--- config.mk ---
export PLATFORM = asap7
export DESIGN_NAME = mips_multicycle_control
export DESIGN_NICKNAME = d
export VERILOG_FILES = /design/src/rtl/mips_multicycle_control.sv
export SDC_FILE = /design/constraint.sdc
export NUM_CORES = 1
export LEC_CHECK = 0
export ABC_AREA = 0
export BUFFER_PORTS_ARGS = -buffer_cell BUFx4_ASAP7_75t_R
export CELL_PAD_IN_SITES_DETAIL_PLACEMENT = 1
export CELL_PAD_IN_SITES_GLOBAL_PLACEMENT = 2
export CORE_UTILIZATION = 36
export CORNER = TC
export CTS_BUF_LIST = BUFx4_ASAP7_75t_R
export CTS_CLUSTER_SIZE = 8
export DETAILED_ROUTE_END_ITERATION = 8
export PLACE_DENSITY = 0.83
export SYNTH_ARGS = -nofsm -noshare
export SYNTH_HDL_FRONTEND = slang
export SYNTH_SLANG_ARGS = --single-unit
--- constraint.sdc ---
# times in ps, capacitances in fF
create_clock -name clock -period 400 [get_ports clock]
set_clock_uncertainty 5 [all_clocks]
set_input_delay 20 -clock clock [delete_from_list [all_inputs] [get_ports clock]]
set_output_delay 20 -clock clock [all_outputs]
set_load 0.5 [all_outputs]
--- src/rtl/mips_multicycle_control.sv ---
// rtl/mips_multicycle_control.sv - multicycle MIPS control FSM with retired-instruction counter
module mips_multicycle_control #(
  parameter int RETIRE_W = 32
) (
  input  logic                clock,
  input  logic                reset,
  input  logic [5:0]          opcode,
  input  logic                mem_ready,
  output logic                PCWrite,
  output logic                IorD,
  output logic                MemRead,
  output logic                MemWrite,
  output logic                IRWrite,
  output logic                MemtoReg,
  output logic                RegDst,
  output logic                RegWrite,
  output logic                ALUSrcA,
  output logic [1:0]          ALUSrcB,
  output logic [2:0]          ula_operation,
  output logic [1:0]          PCSource,
  output logic [1:0]          BranchOp,
  output logic [3:0]          state,
  output logic [RETIRE_W-1:0] retired,
  output logic                illegal
);

  typedef enum logic [3:0] {
    FETCH     = 4'd0,
    DECODE    = 4'd1,
    MEM_ADDR  = 4'd2,
    MEM_READ  = 4'd3,
    MEM_WB    = 4'd4,
    MEM_WRITE = 4'd5,
    R_EXEC    = 4'd6,
    R_WB      = 4'd7,
    BRANCH    = 4'd8,
    JUMP      = 4'd9,
    ADDI_EXEC = 4'd10,
    ADDI_WB   = 4'd11
  } state_t;

  localparam logic [5:0] OP_R    = 6'b000000;
  localparam logic [5:0] OP_LW   = 6'b100011;
  localparam logic [5:0] OP_SW   = 6'b101011;
  localparam logic [5:0] OP_BEQ  = 6'b000100;
  localparam logic [5:0] OP_BNE  = 6'b000101;
  localparam logic [5:0] OP_ADDI = 6'b001000;
  localparam logic [5:0] OP_J    = 6'b000010;

  localparam logic [RETIRE_W-1:0] RETIRE_ONE = 1;

  state_t cur_state;
  state_t nxt_state;
  logic   retire_inc;

  assign state = cur_state;

  always_ff @(posedge clock or posedge reset) begin
    if (reset) begin
      cur_state <= FETCH;
      retired   <= '0;
    end else begin
      cur_state <= nxt_state;
      if (retire_inc) retired <= retired + RETIRE_ONE;
    end
  end

  always_comb begin
    PCWrite       = 1'b0;
    IorD          = 1'b0;
    MemRead       = 1'b0;
    MemWrite      = 1'b0;
    IRWrite       = 1'b0;
    MemtoReg      = 1'b0;
    RegDst        = 1'b0;
    RegWrite      = 1'b0;
    ALUSrcA       = 1'b0;
    ALUSrcB       = 2'b00;
    ula_operation = 3'b000;
    PCSource      = 2'b00;
    BranchOp      = 2'b00;
    illegal       = 1'b0;
    retire_inc    = 1'b0;
    nxt_state     = FETCH;
    case (cur_state)
      FETCH: begin
        MemRead   = 1'b1;
        ALUSrcB   = 2'b01;
        IRWrite   = mem_ready;
        PCWrite   = mem_ready;
        nxt_state = mem_ready ? DECODE : FETCH;
      end
      DECODE: begin
        // ALU precomputes PC + (imm << 2) so BRANCH can use it directly
        ALUSrcB = 2'b11;
        case (opcode)
          OP_LW, OP_SW:   nxt_state = MEM_ADDR;
          OP_R:           nxt_state = R_EXEC;
          OP_BEQ, OP_BNE: nxt_state = BRANCH;
          OP_ADDI:        nxt_state = ADDI_EXEC;
          OP_J:           nxt_state = JUMP;
          default: begin
            illegal   = 1'b1;
            nxt_state = FETCH;
          end
        endcase
      end
      MEM_ADDR: begin
        ALUSrcA   = 1'b1;
        ALUSrcB   = 2'b10;
        nxt_state = (opcode == OP_LW) ? MEM_READ : MEM_WRITE;
      end
      MEM_READ: begin
        MemRead   = 1'b1;
        IorD      = 1'b1;
        nxt_state = mem_ready ? MEM_WB : MEM_READ;
      end
      MEM_WB: begin
        RegWrite   = 1'b1;
        MemtoReg   = 1'b1;
        retire_inc = 1'b1;
      end
      MEM_WRITE: begin
        MemWrite   = 1'b1;
        IorD       = 1'b1;
        retire_inc = mem_ready;
        nxt_state  = mem_ready ? FETCH : MEM_WRITE;
      end
      R_EXEC: begin
        ALUSrcA       = 1'b1;
        ula_operation = 3'b010;
        nxt_state     = R_WB;
      end
      R_WB: begin
        RegWrite   = 1'b1;
        RegDst     = 1'b1;
        retire_inc = 1'b1;
      end
      BRANCH: begin
        ALUSrcA       = 1'b1;
        ula_operation = 3'b001;
        PCSource      = 2'b01;
        BranchOp      = (opcode == OP_BNE) ? 2'b10 : 2'b01;
        retire_inc    = 1'b1;
      end
      JUMP: begin
        PCWrite    = 1'b1;
        PCSource   = 2'b10;
        retire_inc = 1'b1;
      end
      ADDI_EXEC: begin
        ALUSrcA   = 1'b1;
        ALUSrcB   = 2'b10;
        nxt_state = ADDI_WB;
      end
      ADDI_WB: begin
        RegWrite   = 1'b1;
        retire_inc = 1'b1;
      end
      default: nxt_state = FETCH;
    endcase
  end

endmodule

==> results.sh, run 1 <==
export IMPL_final_setup_tns_ps=0
export IMPL_p_leak_nw=41.0
export IMPL_critical_register_to_register_path_startpoint="state[3]"
export IMPL_placement_cell_area_um2=44.4
export IMPL_synth_area_leader_cell="DFFASRHQNx1"
export IMPL_area_of_the_die_um2=141
export IMPL_arrival_ps=371
export IMPL_fp_dieH_um=11.9
export IMPL_report_final_setup_viol=0
export IMPL_hold_crit_class="primary input to flop"
export IMPL_cts_made_buffers=5
export IMPL_final_design_area_no_fill_um2=45.1
export IMPL_clkSinkCount=36
export IMPL_drt_pass_1_iters=3
export IMPL_synthesis_area_um2=35.1
export IMPL_max_freq_mhz=2970
export IMPL_timing_final_hold_violations=0
export IMPL_grt_max_degree=24
export IMPL_reg_to_reg_end="retired[29]"
export IMPL_criticalPathCategory="flop to flop"
export IMPL_port_buffer_count=62
export IMPL_status="completed"
export IMPL_vias_in_the_first_global_route=2725
export IMPL_number_of_cells_produced_by_synthesis=263
export IMPL_fin_total_pwr_uw=517
export IMPL_start_util=0.368
export IMPL_cp_required_ps=434
export IMPL_die_width_um=11.9
export IMPL_maxSlewViolCount=0
export IMPL_global_route_wire_length_before_repair_mm=1.28
export IMPL_crit_path_start="state[3]"
export IMPL_worst_slew_pin_transition_ps=197
export IMPL_synth_seq_area_share=0.389
export IMPL_layout_commonest_cell="BUFx4"
export IMPL_insertion_delay_ps=55
export IMPL_global_route_usage_total=0.0708
export IMPL_worstRegToRegCells=5
export IMPL_drt_total_wl_um=794
export IMPL_critical_path_endpoint_type="flop"
export IMPL_rrSetupSlack_ps=63
export IMPL_antenna_left=0
export IMPL_power_density_relative_to_cell_area_nw_per_um2=11500
export IMPL_startpoint_type="flop"
export IMPL_fin_cells=431
export IMPL_total_of_cells_resized_after_clock_tree_synthesis=0
export IMPL_ir_worst_vdd_v=0.00325
export IMPL_floorplan_rows=36
export IMPL_clock_path_buffers=2
export IMPL_synthTopCellsByArea="DFFASRHQNx1, XNOR2x2, OR3x1, OR4x1, XNOR2x1"
export IMPL_finalWeightedCongestion=0.522
export IMPL_clock_root_buffer="BUFx4"
export IMPL_cts_hold_fix_buffers=0
export IMPL_antenna_cells_inserted=0
export IMPL_drv_max_cap_violation_count=0
export IMPL_post_synth_cell_area_avg_um2=0.133
export IMPL_synth_cell_types=29
export IMPL_tritoncts="built"
export IMPL_cts_max_level=2
export IMPL_cts_repair_timing_setup_buffer_count=0
export IMPL_slew_limit_headroom=0.384
export IMPL_ff_latch_area_um2=13.6
export IMPL_final_period_utilization=0.843
export IMPL_ys_seq_elements=36
export IMPL_synth_top_area_share=0.389
export IMPL_slowest_stage="DFFASRHQNx1"
export IMPL_ys_warn_count=1
export IMPL_multiInputGateArea_um2=18.3
export IMPL_grt_overflow_total=0
export IMPL_num_vias=2711
export IMPL_detailedPlacementHpwl_um=634
export IMPL_fp_coreArea_um2=95.5
export IMPL_layout_drive_gt1_share=0.359
export IMPL_design_portCount=64
export IMPL_layout_area_overhead_vs_synth_pct=28.4
export IMPL_final_nets=368
export IMPL_timing_critical_path_to="retired[29]"
export IMPL_critPathMaxStageDelay_ps=83
export IMPL_grt_setup_unrepaired="no"
export IMPL_cts_clk_slew_worst_paths_ps=21
export IMPL_final_fill_count=663
export IMPL_path_cells="INVx2 > AO22x2 > OR4x1 > OR5x1 > XNOR2x2"
export IMPL_tmin_final_ps=337
export IMPL_dp_cells=424
export IMPL_detail_route_vias_per_cell=6.29
export IMPL_cp_max_fo=15
export IMPL_drt_iter0_markers=50
export IMPL_post_drt_wl_per_cell_um=1.84
export IMPL_final_cell_mix="BUFx4, INVx1, DFFASRHQNx1, TIEHIx1, OR3x1"
export IMPL_post_route_drc_count=0
-- per-stage QoR --
| step | setup slack (ps) | hold slack (ps) | utilization |
|---|---|---|---|
| final | 62.8 | 11.5 | 0.472 |
| after global routing | 54.7 | 11.0 | 0.472 |
| after global placement | 73.0 | 56.6 | 0.465 |
| after CTS | 62.9 | 10.8 | 0.472 |
| after detailed placement | 66.7 | 58.6 | 0.465 |
| after floorplan | 91.5 | 45.6 | - |
-- flip-flops by register name (all words and copies together) (netlist names) --
register  count
retired      32
state         4
-- area by class of cell --
type / instances / area share
tap: 72 / 0.0466
multi-input combinational: 169 / 0.407
tie: 37 / 0.0359
timing repair buffer: 67 / 0.150
clock buffer: 5 / 0.0113
clock inverter: 2 / 0.00259
sequential: 36 / 0.303
inverter: 43 / 0.0437
-- layer usage --
| metal | up-vias | wire, um | track usage | share of wire |
|---|---|---|---|---|
| M1 | 1029 | - | - | - |
| M5 | 0 | 38 | 0.0259 | 0.048 |
| M4 | 41 | 68 | 0.0230 | 0.086 |
| M3 | 137 | 380 | 0.142 | 0.48 |
| M2 | 1504 | 307 | 0.156 | 0.39 |
| M7 | - | 0 | 0 | 0 |
| M6 | 0 | 0 | 0 | 0 |
-- report_power, final --
| part | switching, mW | internal [mW] | total (mW) |
|---|---|---|---|
| sequential | 0.0327 | 0.138 | 0.171 |
| combinational | 0.130 | 0.158 | 0.288 |
| clock | 0.0344 | 0.0239 | 0.0583 |
| total | 0.197 | 0.320 | 0.517 |
-- cell families after synthesis --
group                  share of synthesized area
AO/OA/AOI/OAI                             0.0702
buffers and inverters                     0.0864
XOR/XNOR                                   0.137
AND/OR/NAND/NOR                            0.316
other                                    0.00249
flip-flops                                 0.389
-- worst min-delay path by stage --
stage,startpoint,to,slack (ps),depth (start not counted)
floorplan,mem_ready,state[0],46,3
CTS,opcode[3],state[2],11,3
detailed placement,retired[16],retired[16],59,1
global placement,retired[16],retired[16],57,1
finish,opcode[3],state[2],11,3
global route,opcode[3],state[2],11,3
-- synthesized netlist by cell type --
master / number
INVx1: 39
OAI21x1: 3
OR3x1: 23
TIELOx1: 1
XNOR2x2: 19
INVx3: 2
OA211x2: 1
NOR2x1: 11
BUFx6f: 1
TIEHIx1: 1
AO22x1: 2
OR5x1: 10
NOR3x1: 2
INVx2: 2
XNOR2x1: 10
NAND2x1: 5
AND2x2: 15
DFFASRHQNx1: 36
AO22x2: 1
OR2x2: 10
OR4x1: 19
AND5x1: 3
AO21x1: 7
BUFx2: 9
AND4x1: 3
AND3x1: 16
BUFx3: 3
AO32x1: 4
OA21x2: 5
-- critical path: cells and delay by family (launching register included) --
kind                   cells  cell delay, ps
XOR/XNOR                   1              30
AO/OA/AOI/OAI              1              36
AND/OR/NAND/NOR            2             138
flip-flops                 1              83
buffers and inverters      1              25
Power figures use the tool's default switching activity.
==> inputs of run 2 (changes only) <==
--- a/config.mk
+++ b/config.mk
@@ -9,12 +9,12 @@
 export BUFFER_PORTS_ARGS = -buffer_cell BUFx4_ASAP7_75t_R
 export CELL_PAD_IN_SITES_DETAIL_PLACEMENT = 1
 export CELL_PAD_IN_SITES_GLOBAL_PLACEMENT = 2
-export CORE_UTILIZATION = 36
+export CORE_UTILIZATION = 32
 export CORNER = TC
 export CTS_BUF_LIST = BUFx4_ASAP7_75t_R
 export CTS_CLUSTER_SIZE = 8
 export DETAILED_ROUTE_END_ITERATION = 8
-export PLACE_DENSITY = 0.83
+export PLACE_DENSITY = 0.79
 export SYNTH_ARGS = -nofsm -noshare
 export SYNTH_HDL_FRONTEND = slang
 export SYNTH_SLANG_ARGS = --single-unit
==> constraint.sdc (replaced) <==
# times in ps, capacitances in fF
create_clock -name clock -period 285 [get_ports clock]
set_clock_uncertainty 5 [all_clocks]
set_input_delay 14.25 -clock clock [delete_from_list [all_inputs] [get_ports clock]]
set_output_delay 14.25 -clock clock [all_outputs]
set_load 0.5 [all_outputs]
==> run 2 against run 1 <==
The run now ends with setup timing unresolved. Critical endpoint unchanged. Worst setup slack lost 71 ps. Highest routed layer unchanged. First-iteration DRC count increased by 76%. Critical path depth rose by 2. Critical path type unchanged.
==> results.sh, run 2 (same netlist as run 1, synthesis figures left out) <==
export IMPL_grt_max_degree=37
export IMPL_grt_overflow_total=0
export IMPL_fp_coreArea_um2=107
export IMPL_number_of_flip_flops_under_the_largest_register_name=32
export IMPL_global_route_usage_total=0.0690
export IMPL_port_buffer_count=62
export IMPL_cp_required_ps=320
export IMPL_worst_hold_slack_ps=3.56
export IMPL_area_of_the_die_um2=156
export IMPL_detailedPlacementHpwl_um=681
export IMPL_final_design_area_no_fill_um2=50.5
export IMPL_post_drt_wl_per_cell_um=1.79
export IMPL_drv_max_cap_violation_count=0
export IMPL_registers_top_by_ff_count="retired"
export IMPL_arrival_ps=328
export IMPL_vias_in_the_first_global_route=2883
export IMPL_final_period_utilization=1.03
export IMPL_grt_setup_unrepaired="yes"
export IMPL_cp_max_fo=7
export IMPL_hold_crit_class="primary input to flop"
export IMPL_maxSlewViolCount=0
export IMPL_final_setup_tns_ps=-22.1
export IMPL_slew_limit_headroom=0.646
export IMPL_tmin_final_ps=293
export IMPL_insertion_delay_ps=56
export IMPL_criticalPathCategory="flop to flop"
export IMPL_finalWeightedCongestion=0.538
export IMPL_final_cell_mix="BUFx4, BUFx3, INVx1"
export IMPL_p_leak_nw=51.0
export IMPL_final_nets=422
export IMPL_m4_length_um=67
export IMPL_num_vias=2884
export IMPL_violated_checks="setup timing"
export IMPL_clock_root_buffer="BUFx4"
export IMPL_status="finished with violations"
export IMPL_fp_dieH_um=12.5
export IMPL_cts_max_level=2
export IMPL_clock_path_buffers=2
export IMPL_max_freq_mhz=3410
export IMPL_placement_cell_area_um2=47.8
export IMPL_drt_pass_1_iters=3
export IMPL_global_route_wire_length_before_repair_mm=1.38
export IMPL_startpoint_type="flop"
export IMPL_antenna_left=0
export IMPL_final_worst_setup_slack_ps=-7.94
export IMPL_drt_total_wl_um=875
export IMPL_floorplan_rows=38
export IMPL_clkSinkCount=36
export IMPL_layout_area_overhead_vs_synth_pct=43.8
export IMPL_cts_made_buffers=5
export IMPL_ir_worst_vdd_v=0.00464
export IMPL_power_density_relative_to_cell_area_nw_per_um2=16900
export IMPL_drt_iter0_markers=88
export IMPL_antenna_cells_inserted=0
export IMPL_detail_route_vias_per_cell=5.89
export IMPL_post_route_drc_count=0
export IMPL_timing_final_hold_violations=0
export IMPL_total_length_of_routed_m3_wires_um=447
export IMPL_report_final_setup_viol=8
export IMPL_critical_path_endpoint_type="flop"
export IMPL_worst_slew_pin_transition_ps=113
export IMPL_layout_commonest_cell="BUFx4"
export IMPL_start_util=0.328
export IMPL_cts_clk_slew_worst_paths_ps=22
export IMPL_design_portCount=64
export IMPL_layout_drive_gt1_share=0.452
export IMPL_tritoncts="built"
export IMPL_die_width_um=12.5
export IMPL_m2_length_um=339
-- run 2: changes by cell type in the layout (fill, tap and decap cells not counted) --
cell    change
BUFx3      +47
BUFx6f      +5
BUFx2       +2
AND2x2      -1
AND2x4      +1
AND3x1      -1
AND3x4      +1
AND4x1      -1
AND4x2      +1
BUFx4       +1
INVx2       -1
INVx3       +1
OR3x1       -1
OR3x2       +1
-- run 2: worst paths after layout --
kind,end,startpoint,depth (start not counted),slack [ps]
min reg2reg,retired[31],retired[31],2,61
min,state[2],opcode[3],3,4
min in group asynchronous,retired[1],reset,4,15
max in group asynchronous,retired[4],reset,4,230
max,retired[29],state[1],7,-8
max reg2reg,retired[29],state[1],7,-8
-- run 2: final cells by class --
type / instances / area, um^2
Clock buffer: 6 / 0.612
Clock inverter: 2 / 0.131
Fill cell: 730 / 56.4
Inverter: 43 / 1.97
Multi-Input combinational cell: 169 / 18.5
Sequential cell: 36 / 13.6
Tap cell: 76 / 2.22
Tie cell: 37 / 1.62
Timing Repair Buffer: 121 / 11.8
-- run 2: metrics by stage --
step / setup slack, ps / utilization / power (mW) / cells
finish: -7.94 / 0.472 / 0.852 / 490
global route: -14.1 / 0.472 / 0.889 / 490
CTS: -8.39 / 0.461 / 0.837 / 478
detailed placement: -1.96 / 0.447 / 0.732 / 463
global placement: 1.97 / 0.447 / 0.728 / 463
floorplan: -17.0 / - / 0.523 / 298
-- run 2: worst max-delay path: stages, from the launching register on --
cell and delay, ps:
DFFASRHQNx1 63, BUFx3 25, INVx2 9, AO22x2 29
OR4x1 44, BUFx6f 24, OR5x1 46, XNOR2x2 30
-- run 2: routing by layer --
layer  vias up  share of wire  global-route usage
M5           0          0.025              0.0160
M3         120           0.51               0.144
M6           0              0                   0
M1        1139              -                   -
M7           -              0                   0
M2        1601           0.39               0.151
M4          24          0.077              0.0249
-- run 2: repair_timing --
| item | CTS | global route |
|---|---|---|
| hold buffers | 1 | 0 |
| gates resized for setup | 5 | 4 |
| setup buffers | 6 | 11 |
| setup endpoints to repair | 6 | 20 |
| pin swaps | 4 | 9 |
| endpoints found under the hold margin | 2 | 0 |
| gates cloned | 0 | 1 |
-- run 2: power by group --
| part | internal, mW | switching, mW |
|---|---|---|
| clock network | 0.0402 | 0.0513 |
| registers | 0.193 | 0.0275 |
| logic | 0.314 | 0.226 |
